===== src/rtl/state_display_if.sv =====
// Bundle between the state FSM / board controls and the 7-segment + LED display driver.
// state_valid is a one-cycle strobe with no ready: state_in is taken on every cycle
// state_valid is high and ignored otherwise; brightness is a level, sampled every clock.
interface state_display_if;
    logic [2:0] state_in;
    logic       state_valid;
    logic [3:0] brightness;
    logic [6:0] seg;
    logic       dp;
    logic [1:0] an;
    logic [7:0] leds;
    logic       changed;

    modport master (
        output state_in, state_valid, brightness,
        input  seg, dp, an, leds, changed
    );

    modport slave (
        input  state_in, state_valid, brightness,
        output seg, dp, an, leds, changed
    );
endinterface


===== src/rtl/state_display_driver.sv =====
// Drives a 2-digit multiplexed 7-segment display ("S" + state number) and a one-hot LED bar,
// with PWM dimming and a timed change flash. Optional DISPLAY_WRAP_FLAG_EN lights dp after a 7->0 step.
module state_display_driver #(
    parameter int REFRESH_DIV = 50000,
    parameter int FLASH_TIME  = 12500000,
    parameter int CNT_W       = 24
) (
    input  logic              clk,
    input  logic              reset,
    state_display_if.slave    disp
);

    logic [2:0]       shown_state;
    logic             digit_sel;
    logic [CNT_W-1:0] refresh_cnt;
    logic [3:0]       pwm_cnt;
    logic [CNT_W-1:0] flash_cnt;

    logic             pwm_on;
    logic             active;
    logic             new_value;
    logic [6:0]       seg_next;
    logic [1:0]       an_next;
    logic [7:0]       leds_next;
    logic             dp_next;

    function automatic logic [6:0] digit_code(input logic [2:0] v);
        case (v)
            3'd0:    digit_code = 7'h40;
            3'd1:    digit_code = 7'h79;
            3'd2:    digit_code = 7'h24;
            3'd3:    digit_code = 7'h30;
            3'd4:    digit_code = 7'h19;
            3'd5:    digit_code = 7'h12;
            3'd6:    digit_code = 7'h02;
            default: digit_code = 7'h78;
        endcase
    endfunction

`ifdef DISPLAY_WRAP_FLAG_EN
    logic wrap_flag;
`endif

    // The change flash overrides dimming so a transition is always visible.
    always_comb begin
        pwm_on    = (pwm_cnt < disp.brightness);
        active    = pwm_on | (flash_cnt != '0);
        new_value = disp.state_valid && (disp.state_in != shown_state);
        seg_next  = digit_sel ? 7'h12 : digit_code(shown_state);
        an_next   = active ? (digit_sel ? 2'b01 : 2'b10) : 2'b11;
        leds_next = active ? (8'd1 << shown_state) : 8'd0;
`ifdef DISPLAY_WRAP_FLAG_EN
        dp_next   = !(wrap_flag && !digit_sel && active);
`else
        dp_next   = 1'b1;
`endif
    end

    always_ff @(posedge clk) begin
        if (reset) begin
            shown_state  <= 3'd0;
            digit_sel    <= 1'b0;
            refresh_cnt  <= '0;
            pwm_cnt      <= 4'd0;
            flash_cnt    <= '0;
            disp.seg     <= 7'h7F;
            disp.dp      <= 1'b1;
            disp.an      <= 2'b11;
            disp.leds    <= 8'd0;
            disp.changed <= 1'b0;
        end else begin
            pwm_cnt <= pwm_cnt + 4'd1;

            if (refresh_cnt == CNT_W'(REFRESH_DIV - 1)) begin
                refresh_cnt <= '0;
                digit_sel   <= ~digit_sel;
            end else begin
                refresh_cnt <= refresh_cnt + 1'b1;
            end

            if (new_value)
                flash_cnt <= CNT_W'(FLASH_TIME);
            else if (flash_cnt != '0)
                flash_cnt <= flash_cnt - 1'b1;

            if (disp.state_valid)
                shown_state <= disp.state_in;

            // Outputs are built from the registered state, giving one cycle after capture.
            disp.seg     <= seg_next;
            disp.dp      <= dp_next;
            disp.an      <= an_next;
            disp.leds    <= leds_next;
            disp.changed <= (flash_cnt != '0);
        end
    end

`ifdef DISPLAY_WRAP_FLAG_EN
    always_ff @(posedge clk) begin
        if (reset)
            wrap_flag <= 1'b0;
        else if (new_value)
            wrap_flag <= (shown_state == 3'd7) && (disp.state_in == 3'd0);
    end
`endif

endmodule


===== src/flat_wrapper.sv =====
// flat-port wrapper written by rule: the top's interface ports become plain ports
module state_display_driver_flat 
#(
    parameter int REFRESH_DIV = 50000,
    parameter int FLASH_TIME  = 12500000,
    parameter int CNT_W       = 24
)
  (clk, reset, disp_state_in, disp_state_valid, disp_brightness, disp_seg, disp_dp, disp_an, disp_leds, disp_changed);
  state_display_if disp_i ();
  input  logic clk;
  input  logic reset;
  input wire logic [$bits(disp_i.state_in)-1:0] disp_state_in;
  input wire logic [$bits(disp_i.state_valid)-1:0] disp_state_valid;
  input wire logic [$bits(disp_i.brightness)-1:0] disp_brightness;
  output wire logic [$bits(disp_i.seg)-1:0] disp_seg;
  output wire logic [$bits(disp_i.dp)-1:0] disp_dp;
  output wire logic [$bits(disp_i.an)-1:0] disp_an;
  output wire logic [$bits(disp_i.leds)-1:0] disp_leds;
  output wire logic [$bits(disp_i.changed)-1:0] disp_changed;
  assign disp_i.state_in = disp_state_in;
  assign disp_i.state_valid = disp_state_valid;
  assign disp_i.brightness = disp_brightness;
  assign disp_seg = disp_i.seg;
  assign disp_dp = disp_i.dp;
  assign disp_an = disp_i.an;
  assign disp_leds = disp_i.leds;
  assign disp_changed = disp_i.changed;
  state_display_driver #(.REFRESH_DIV(REFRESH_DIV), .FLASH_TIME(FLASH_TIME), .CNT_W(CNT_W)) u_core (.clk(clk), .reset(reset), .disp(disp_i));
endmodule

===== config.mk =====
export PLATFORM = asap7
export DESIGN_NAME = state_display_driver_flat
export DESIGN_NICKNAME = d
export VERILOG_FILES = /design/src/rtl/state_display_if.sv /design/src/rtl/state_display_driver.sv /design/src/flat_wrapper.sv
export SDC_FILE = /design/constraint.sdc
export NUM_CORES = 1
export LEC_CHECK = 0
export BUFFER_PORTS_ARGS = -buffer_cell BUFx3_ASAP7_75t_R
export CAP_MARGIN = 15
export CORE_ASPECT_RATIO = 1.4
export CORE_MARGIN = 1
export CORE_UTILIZATION = 45
export CORNER = WC
export CTS_CLUSTER_SIZE = 40
export DETAILED_ROUTE_END_ITERATION = 8
export GPL_TIMING_DRIVEN = 0
export PLACE_DENSITY_LB_ADDON = 0.1
export SLEW_MARGIN = 20
export SYNTH_ARGS = -nofsm -noshare
export SYNTH_HDL_FRONTEND = slang
export SYNTH_SLANG_ARGS = --single-unit
export TNS_END_PERCENT = 1

===== constraint.sdc =====
# times in ps, capacitances in fF
create_clock -name clk -period 650 [get_ports clk]
set_clock_uncertainty 10 [all_clocks]
set_input_delay 32.5 -clock clk [delete_from_list [all_inputs] [get_ports clk]]
set_output_delay 32.5 -clock clk [all_outputs]
set_load 2 [all_outputs]

==> run_results.csv, run 1 <==
group,metric,value,unit
synth,synth_compound_area_share,14.7,%
synth,synthSimpleGateAreaFrac,28.3,%
critical_path,end_kind,"register",
cells_and_area,fin_cells,496,
global_route,overflow,0,
sta,max_freq,2090,MHz
placed_design,numPortBuffers,25,
drt,wl,760,um
cts,clockRootBuffer,"BUFx4",
drt,antenna_left,0,
drt,wl_m4,38,um
synth,synthesis.nets,374,
cts,htree_levels,3,
synth,postSynthRegisterBits,74,
cells_and_area,multi_input_area,24.9,sq um
sta,max_slew.worst_pin.slew,120,ps
synth,syn_area,49.7,sq um
drt,num_vias,3064,
drt,viasPerCell,6.18,
sta,hold_viol,0,
placed_design,dpl_cell_area,54.5,sq um
floorplan,initial_utilization,46.2,%
critical_path,critical-path-max-stage-delay,106,ps
cts,clk_pin_slew,34,ps
synth,synth_cell_types,33,
drt,m2Wirelength,300,um
sta,tns,0,ps
pwr,finalPower,232,uW
synth,synth_xor_area_share,6.83,%
synth,synth_fa_ha_area_share,0.264,%
critical_path,cp.arrival,544,ps
sta,report.final.slew_viol_count,0,
cells_and_area,fin_nets,411,
sta,fin_crit,479,ps
sta,fin_crit_sh,73.7,%
min_path,hp-class,"input port to register",
global_route,grt_pass1_vias,2967,
sta,setup_viol,0,
cells_and_area,utilization,52.3,%
critical_path,critPathKind,"register to register",
cells_and_area,regArea,21.6,sq um
cts,cts_tree,"built",
placed_design,dpl.hpwl,564,um
min_path,min_to,"u_core.flash_cnt[8]",
floorplan,die_area,157,sq um
placed_design,place_ws,172,ps
cts,cts_buffers,9,
status,status,"finished clean",
critical_path,critPathSlowestCell,"DFFHQNx1",
cts,clkLatencyLatePin,92,ps
synth,syn_inst,364,
global_route,grtUsageTotal,6.33,%
placed_design,gp_congestion,0.539,
cells_and_area,syn2layout_area_growth,13.1,%
cts,cts_buffer_depth,2,
sta,max_slew_margin,62.5,%
critical_path,path_max_fanout,9,
pwr,power_leakage,677,nW
job,drv_cap,0,
critical_path,r2r_slack,171,ps
cells_and_area,nFillCells,599,
synth,synth_comb_area_leader,"simple AND/OR/NAND/NOR gates",
cts,cts_resized,0,
critical_path,start_kind,"register",
synth,ys_seq_area_share,43.4,%
pwr,ir_drop,1.09,mV
synth,ys.warnings.count,1,
sta,hold_ws,13.2,ps
global_route,grt_max_degree,12,
drt,drc,0,
floorplan,fp.dieW,10.9,um
floorplan,boundaryPins,29,
cells_and_area,antenna_cells,0,
sta,rsz0062_at_grt,"false",
cells_and_area,drive_gt1_share,36.0,%
cts,cts.sinks,74,
global_route,grt_pass1_wl,1280,um
floorplan,placementRows,45,
drt,routedWlPerCell,1.53,um
critical_path,required,715,ps
drt,top_layer,"M5",
placed_design,dp.cells,479,
drt,drtIter0Drc,40,
floorplan,core-area,108,sq um
floorplan,die_h,14.4,um
critical_path,timing.rr.start,"u_core.refresh_cnt[0]",
drt,firstDrtPassIters,3,
critical_path,r2r_cells,7,
critical_path,cp_cell_sequence,"OR4x2, OR3x1, BUFx6f, OR4x1, NAND2x1, OA211x2, BUFx6f",
min_path,hold_start,"disp_state_valid",
critical_path,crit_top_cell,"BUFx6f",
synth,synth_area_per_cell,0.137,sq um
critical_path,r2r-end,"u_core.refresh_cnt[19]",
sta,fin_ws,171,ps
pwr,p_per_area,4130,mW/mm^2
cells_and_area,finalInstanceArea,56.2,sq um
min_path,hold_depth,3,
drt,wl_m3,389,um
## routing by layer
layer  vias up  track usage [%]
M1        1308                -
M2        1624             12.7
M3         101             12.8
M4          31             2.21
M5           0             3.23
M6           0                0
M7           -                0
## Yosys cell counts (all sizes together)
| cell | count | area share [%] |
|---|---|---|
| AND4 | 14 | 2.9 |
| XNOR2 | 12 | 3.9 |
| NAND2 | 24 | 4.3 |
| AOI211 | 2 | 0.70 |
| AO21 | 20 | 3.5 |
| OA21 | 13 | 2.7 |
| AND2 | 31 | 5.5 |
| XOR2 | 9 | 2.9 |
| AND3 | 34 | 6.0 |
| DFFHQN | 74 | 43 |
| NOR2 | 8 | 1.4 |
| AOI21 | 10 | 2.3 |
| INV | 30 | 2.6 |
| OR4 | 8 | 1.7 |
| TIEHI | 1 | 0.088 |
| MAJ | 1 | 0.26 |
| OR3 | 11 | 1.9 |
| OA211 | 8 | 1.9 |
| AO22 | 2 | 0.53 |
| NAND3 | 4 | 1.3 |
| BUF | 21 | 3.8 |
| AND5 | 4 | 1.3 |
| OR5 | 3 | 0.70 |
| OAI21 | 13 | 3.1 |
| OR2 | 7 | 1.3 |
## flip-flops by register name, indices dropped and copies added (netlist names)
register	flops
u_core.digit_sel	1
u_core.disp.an	2
u_core.disp.changed	1
u_core.disp.leds	8
u_core.disp.seg	7
u_core.flash_cnt	24
u_core.pwm_cnt	4
u_core.refresh_cnt	24
u_core.shown_state	3
## timing repair
item / in CTS / in global routing
endpoints found under the hold margin: 5 / 0
setup buffers: 0 / 0
hold buffers: 1 / 0
## kinds of logic (layout without fill, tap and decap cells)
| family | Yosys count | after routing |
|---|---|---|
| AND/OR/NAND/NOR | 148 | 148 |
| flip-flops | 74 | 74 |
| AO/OA/AOI/OAI | 68 | 68 |
| buffers and inverters | 51 | 93 |
| XOR/XNOR | 21 | 21 |
| adder cells (fa/ha/maj) | 1 | 1 |
| other | 1 | 1 |
## layout by cell type, fill, tap and decap left out, types with 13 or more instances in the layout
cell type / instances
BUFx2: 17
INVx1: 30
OAI21x1: 13
NAND2x1: 23
DFFHQNx1: 74
BUFx3: 28
AND2x2: 31
OA21x2: 13
AND4x1: 14
AO21x1: 20
AND3x1: 34
## cell type report
cell class                 count  share of cell area (%)
multi-input combinational    238                    44.3
inverter                      30                    2.33
tap                           90                    4.67
buffer                        21                    3.34
clock buffer                  15                    2.80
timing repair buffer          26                    4.02
tie                            1                  0.0778
clock inverter                 1                   0.130
sequential                    74                    38.4
## where the power goes
group          switching [mW]  internal (mW)  total (mW)
registers             0.00534          0.114       0.119
clock network          0.0345         0.0328      0.0673
logic                  0.0213         0.0237      0.0455
total                  0.0611          0.170       0.232
## worst max-delay path, delay by kind of cell, from the launching register on
| family | cells | cell delay, ps |
|---|---|---|
| buf+inv | 2 | 57 |
| simple gates | 4 | 243 |
| flops | 1 | 106 |
| compound gates | 1 | 44 |
## worst max-delay path by stage
stage	endpoint	cells after the start	startpoint	slack, ps
floorplan	u_core.refresh_cnt[19]	7	u_core.refresh_cnt[0]	190
global placement	u_core.refresh_cnt[19]	7	u_core.refresh_cnt[0]	171
detailed placement	u_core.refresh_cnt[19]	7	u_core.refresh_cnt[0]	172
CTS	u_core.disp.an[1]	6	u_core.flash_cnt[5]	170
global route	u_core.disp.an[1]	6	u_core.flash_cnt[5]	154
finish	u_core.refresh_cnt[19]	7	u_core.refresh_cnt[0]	171
Note: power is estimated with default switching activity, not from simulation.
==> inputs of run 2 (changes only) <==
==> constraint.sdc (replaced) <==
# times in ps, capacitances in fF
create_clock -name clk -period 470 [get_ports clk]
set_clock_uncertainty 10 [all_clocks]
set_input_delay 23.5 -clock clk [delete_from_list [all_inputs] [get_ports clk]]
set_output_delay 23.5 -clock clk [all_outputs]
set_load 2 [all_outputs]
==> run 2 against run 1 <==
Register-to-register slack worse by 160 ps. Routed wire length grew 1.2%. Combinational power is 44% higher. Worst hold slack worse by 8.8 ps. Clock-buffer cell count unchanged. Cell area rose by 1.6%. Sequential share of layout area decreased by 0.62 points. Setup slack worse by 160 ps. Global-route usage is essentially flat. Sequential power grew 39%. Largest power group unchanged. Critical path type unchanged.
==> run_results.csv, run 2 (same netlist as run 1, synthesis figures left out) <==
group,metric,value,unit
global_route,grt_max_degree,12,
min_path,hold_start,"disp_state_valid",
cells_and_area,utilization,53.1,%
cts,htree_levels,3,
cells_and_area,final_common_cell,"DFFHQNx1",
pwr,power_leakage,691,nW
sta,max_slew_margin,63.2,%
drt,drtIter0Drc,32,
sta,max_freq,2180,MHz
floorplan,core-area,108,sq um
sta,rsz0062_at_grt,"false",
sta,setup_viol,0,
critical_path,r2r-end,"u_core.refresh_cnt[21]",
floorplan,initial_utilization,46.2,%
cts,clkLatencyLatePin,91,ps
sta,fin_crit_sh,97.5,%
placed_design,numPortBuffers,25,
critical_path,end_kind,"register",
placed_design,dpl.hpwl,564,um
cts,clockRootBuffer,"BUFx4",
cells_and_area,reg_top3,"u_core.flash_cnt: 24 flops, u_core.refresh_cnt: 24 flops, u_core.disp.leds: 8 flops",
sta,max_slew.worst_pin.slew,118,ps
cells_and_area,fin_nets,421,
pwr,p_per_area,5660,mW/mm^2
floorplan,fp.dieW,10.9,um
sta,hold_ws,4.46,ps
critical_path,start_kind,"register",
sta,report.final.slew_viol_count,0,
floorplan,placementRows,45,
critical_path,path_max_fanout,9,
global_route,grtUsageTotal,6.34,%
drt,routedWlPerCell,1.52,um
critical_path,r2r_slack,12,ps
floorplan,boundaryPins,29,
sta,fin_crit,458,ps
cts,clk_pin_slew,34,ps
cts,cts_tree,"built",
drt,antenna_left,0,
critical_path,timing.rr.start,"u_core.refresh_cnt[0]",
drt,wl_m3,390,um
cts,cts_buffers,9,
critical_path,r2r_cells,7,
pwr,ir_drop,1.51,mV
cells_and_area,mostFrequentLayoutCells,"DFFHQNx1 (74), AND3x1 (33), AND2x2 (31)",
sta,hold_viol,0,
sta,tns,0,ps
drt,wl_m4,41,um
status,status,"finished clean",
drt,viasPerCell,6.14,
global_route,overflow,0,
global_route,grt_pass1_wl,1290,um
job,drv_cap,0,
drt,m2Wirelength,305,um
drt,firstDrtPassIters,3,
placed_design,gp_congestion,0.539,
drt,num_vias,3105,
cts,cts.sinks,74,
cts,cts_buffer_depth,2,
critical_path,critPathKind,"register to register",
min_path,min_to,"u_core.flash_cnt[8]",
cells_and_area,syn2layout_area_growth,15.0,%
min_path,hold_depth,3,
drt,wl,769,um
cells_and_area,drive_gt1_share,38.0,%
critical_path,required,534,ps
drt,drc,0,
cells_and_area,antenna_cells,0,
global_route,grt_pass1_vias,2968,
critical_path,cp.arrival,523,ps
floorplan,die_area,157,sq um
floorplan,die_h,14.4,um
min_path,hp-class,"input port to register",
## run 2: what timing repair did
item | in CTS | in global routing
gates resized for setup | 1 | 1
setup endpoints to repair | 5 | 7
setup buffers | 0 | 9
pin swaps | 2 | 2
hold buffers | 2 | 0
hold endpoints to repair | 8 | 0
## run 2: critical path, cell delays in order, from the launching register on
cell	delay (ps)
DFFHQNx1	95
OR4x2	86
OR3x1	53
BUFx6f	34
OR4x1	72
NAND2x1	22
OA211x2	44
BUFx6f	23
## run 2: cell type report
class / instances / area, sq um
inverter: 30 / 1.31
fill: 598 / 50.4
sequential: 74 / 21.6
clock inverter: 1 / 0.0729
tie: 1 / 0.0437
clock buffer: 15 / 1.57
buffer: 21 / 1.88
multi-input combinational: 238 / 25.1
tap: 90 / 2.62
timing repair buffer: 36 / 2.99
## run 2: routing by layer
metal | vias up | GRT usage [%] | share of wire, %
M7 | - | 0 | 0
M4 | 31 | 2.21 | 5.3
M3 | 98 | 12.8 | 51
M5 | 0 | 3.23 | 4.2
M2 | 1648 | 12.8 | 40
M1 | 1328 | - | -
M6 | 0 | 0 | 0
## run 2: worst max-delay path by stage
stage,from,end,slack (ps)
after floorplan,u_core.refresh_cnt[0],u_core.refresh_cnt[19],10
after global placement,u_core.refresh_cnt[0],u_core.refresh_cnt[19],-9
after detailed placement,u_core.refresh_cnt[0],u_core.refresh_cnt[19],-8
after CTS,u_core.refresh_cnt[0],u_core.refresh_cnt[19],-10
after global routing,u_core.refresh_cnt[0],u_core.refresh_cnt[21],1
final,u_core.refresh_cnt[0],u_core.refresh_cnt[21],12
## run 2: power by group
| group | total, mW | switching (mW) | leakage, nW | internal [mW] |
|---|---|---|---|---|
| Sequential | 0.165 | 0.00729 | 203 | 0.157 |
| Combinational | 0.0654 | 0.0303 | 460 | 0.0347 |
| Clock | 0.0930 | 0.0476 | 26.8 | 0.0454 |
| Total | 0.323 | 0.0852 | 691 | 0.237 |
## run 2: stage by stage
stage	total power, mW	worst slack (ps)	cells	instance area (sq um)
final	0.323	11.5	506	57.2
after global routing	0.334	1.07	506	57.2
after CTS	0.323	-9.70	497	56.3
after detailed placement	0.233	-7.51	479	54.5
after global placement	0.233	-8.58	479	54.5
after floorplan	0.223	10.2	364	49.7
==> inputs of run 3 (changes only) <==
--- a/config.mk
+++ b/config.mk
@@ -14,6 +14,7 @@
 export CTS_CLUSTER_SIZE = 40
 export DETAILED_ROUTE_END_ITERATION = 8
 export GPL_TIMING_DRIVEN = 0
+export MAX_ROUTING_LAYER = M5
 export PLACE_DENSITY_LB_ADDON = 0.1
 export SLEW_MARGIN = 20
 export SYNTH_ARGS = -nofsm -noshare
==> run 3 against run 2 <==
Clock power is essentially flat. Utilization unchanged. Register-to-register slack hardly changed. Setup slack worse by 0.41 ps. Worst hold slack worse by 0.053 ps. Critical path depth unchanged. Cell count did not move. Clock-buffer cell count unchanged. Critical endpoint is now u_core.refresh_cnt[19].
==> run_results.csv, run 3 (same netlist as run 1, synthesis figures left out) <==
group,metric,value,unit
critical_path,crit_cells,7,
cells_and_area,syn2layout_area_growth,15.0,%
sta,hold_ws,4.40,ps
floorplan,boundaryPins,29,
critical_path,cpLargestDelayFamily,"simple AND/OR/NAND/NOR gates",
global_route,grt_pass1_wl,1290,um
sta,fin_crit,459,ps
sta,setup_viol,0,
cells_and_area,fin_cells,506,
cells_and_area,drive_gt1_share,38.0,%
placed_design,dp.cells,479,
drt,drtIter0Drc,32,
min_path,hp-class,"input port to register",
drt,viasPerCell,6.10,
pwr,ir_drop,1.51,mV
floorplan,die_area,157,sq um
global_route,grt_pass1_vias,2956,
sta,rsz0062_at_grt,"false",
cells_and_area,reg_top3,"u_core.flash_cnt: 24 flops, u_core.refresh_cnt: 24 flops, u_core.disp.leds: 8 flops",
pwr,p_sw_share,26.4,%
sta,max_slew_margin,63.2,%
drt,routedWlPerCell,1.52,um
cells_and_area,nFillCells,598,
drt,firstDrtPassIters,4,
pwr,p_seq_share,51.0,%
cts,cts_tree,"built",
cts,clockRootBuffer,"BUFx4",
pwr,comb_power_share,20.2,%
critical_path,cp.arrival,523,ps
critical_path,crit_top_cell,"BUFx6f",
status,status,"finished clean",
critical_path,critical-path-max-stage-delay,95,ps
cells_and_area,regArea,21.6,sq um
global_route,overflow,0,
critical_path,r2r_cells,7,
placed_design,gp_congestion,0.556,
min_path,hold_depth,3,
floorplan,initial_utilization,46.2,%
floorplan,core-area,108,sq um
sta,hold_viol,0,
critical_path,critPathKind,"register to register",
critical_path,path_max_fanout,9,
pwr,p_per_area,5660,mW/mm^2
critical_path,start_kind,"register",
cts,clkLatencyLatePin,92,ps
critical_path,crit_buf_inv,2,
cells_and_area,fin_nets,421,
floorplan,placementRows,45,
pwr,clkPwrFrac,28.8,%
global_route,grt_max_degree,12,
cts,cts.sinks,74,
global_route,grtUsageTotal,8.21,%
pwr,finalPower,323,uW
cts,cts_buffers,9,
pwr,power_leakage,691,nW
cells_and_area,utilization,53.1,%
placed_design,dpl.hpwl,564,um
sta,max_slew.worst_pin.slew,118,ps
sta,tns,0,ps
cells_and_area,final_common_cell,"DFFHQNx1",
placed_design,numPortBuffers,25,
pwr,internal_power,237,uW
pwr,switchingPower,85.3,uW
job,drv_cap,0,
cells_and_area,antenna_cells,0,
floorplan,die_h,14.4,um
sta,report.final.slew_viol_count,0,
critical_path,cp_cell_sequence,"OR4x2, OR3x1, BUFx6f, OR4x1, NAND2x1, OA211x2, BUFx6f",
critical_path,critPathSlowestCell,"DFFHQNx1",
cts,cts_buffer_depth,2,
drt,num_vias,3087,
floorplan,fp.dieW,10.9,um
cts,htree_levels,3,
critical_path,required,534,ps
drt,wl,770,um
critical_path,end_kind,"register",
sta,max_freq,2180,MHz
cells_and_area,multi_input_area,25.1,sq um
cells_and_area,mostFrequentLayoutCells,"DFFHQNx1 (74), AND3x1 (33), AND2x2 (31)",
sta,fin_crit_sh,97.6,%
cts,clk_pin_slew,35,ps
drt,antenna_left,0,
drt,drc,0,
run 3: power groups by stage:
| stage | combinational [mW] | clock (mW) | sequential (mW) |
|---|---|---|---|
| 4_1_cts | 0.0632 | 0.0952 | 0.165 |
| 2_1_floorplan | 0.0541 | 0 | 0.169 |
| 3_3_place_gp | 0.0625 | 0 | 0.170 |
| 3_5_place_dp | 0.0626 | 0 | 0.170 |
| 6_report | 0.0654 | 0.0931 | 0.165 |
| 5_1_grt | 0.0686 | 0.100 | 0.165 |
run 3: worst register-to-register path, stage delays in order, from the launching register on:
cell	delay, ps
DFFHQNx1	95
OR4x2	86
OR3x1	54
BUFx6f	34
OR4x1	73
NAND2x1	22
OA211x2	45
BUFx6f	23
run 3: worst paths after layout:
| path | from | endpoint | slack, ps |
|---|---|---|---|
| max | u_core.refresh_cnt[0] | u_core.refresh_cnt[19] | 11 |
| min | disp_state_valid | u_core.flash_cnt[8] | 4 |
| max reg2reg | u_core.refresh_cnt[0] | u_core.refresh_cnt[19] | 11 |
| min reg2reg | u_core.flash_cnt[23] | u_core.flash_cnt[23] | 86 |
run 3: layer usage:
layer	part of all wire, %	wire length, um	global-route usage [%]	vias to the layer above
M7	0	0	-	-
M6	0	0	-	0
M5	3.8	29	2.87	0
M4	4.2	32	2.29	32
M3	51	394	12.9	84
M2	41	313	12.8	1643
M1	-	-	-	1328
run 3: per-stage QoR:
stage,setup WS [ps],area [sq um]
after floorplan,10.2,49.7
after global placement,-8.63,54.5
after detailed placement,-7.55,54.5
after CTS,-9.76,56.3
after global routing,0.855,57.2
final,11.1,57.2
run 3: final cells by class:
cell class	instances	share of cell area, %
clock inverters	1	0.128
plain buffers	21	3.29
clock buffers	15	2.76
multi-input cells	238	43.9
flip-flops and latches	74	37.8
inverters	30	2.30
tie cells	1	0.0765
repair buffers	36	5.23
well taps	90	4.59
run 3: what timing repair did:
action | CTS | global route
endpoints found under the setup margin | 5 | 7
resized for setup | 1 | 1
hold endpoints to repair | 8 | 0
setup buffers | 0 | 9
pin swaps | 2 | 2
hold buffers | 2 | 0
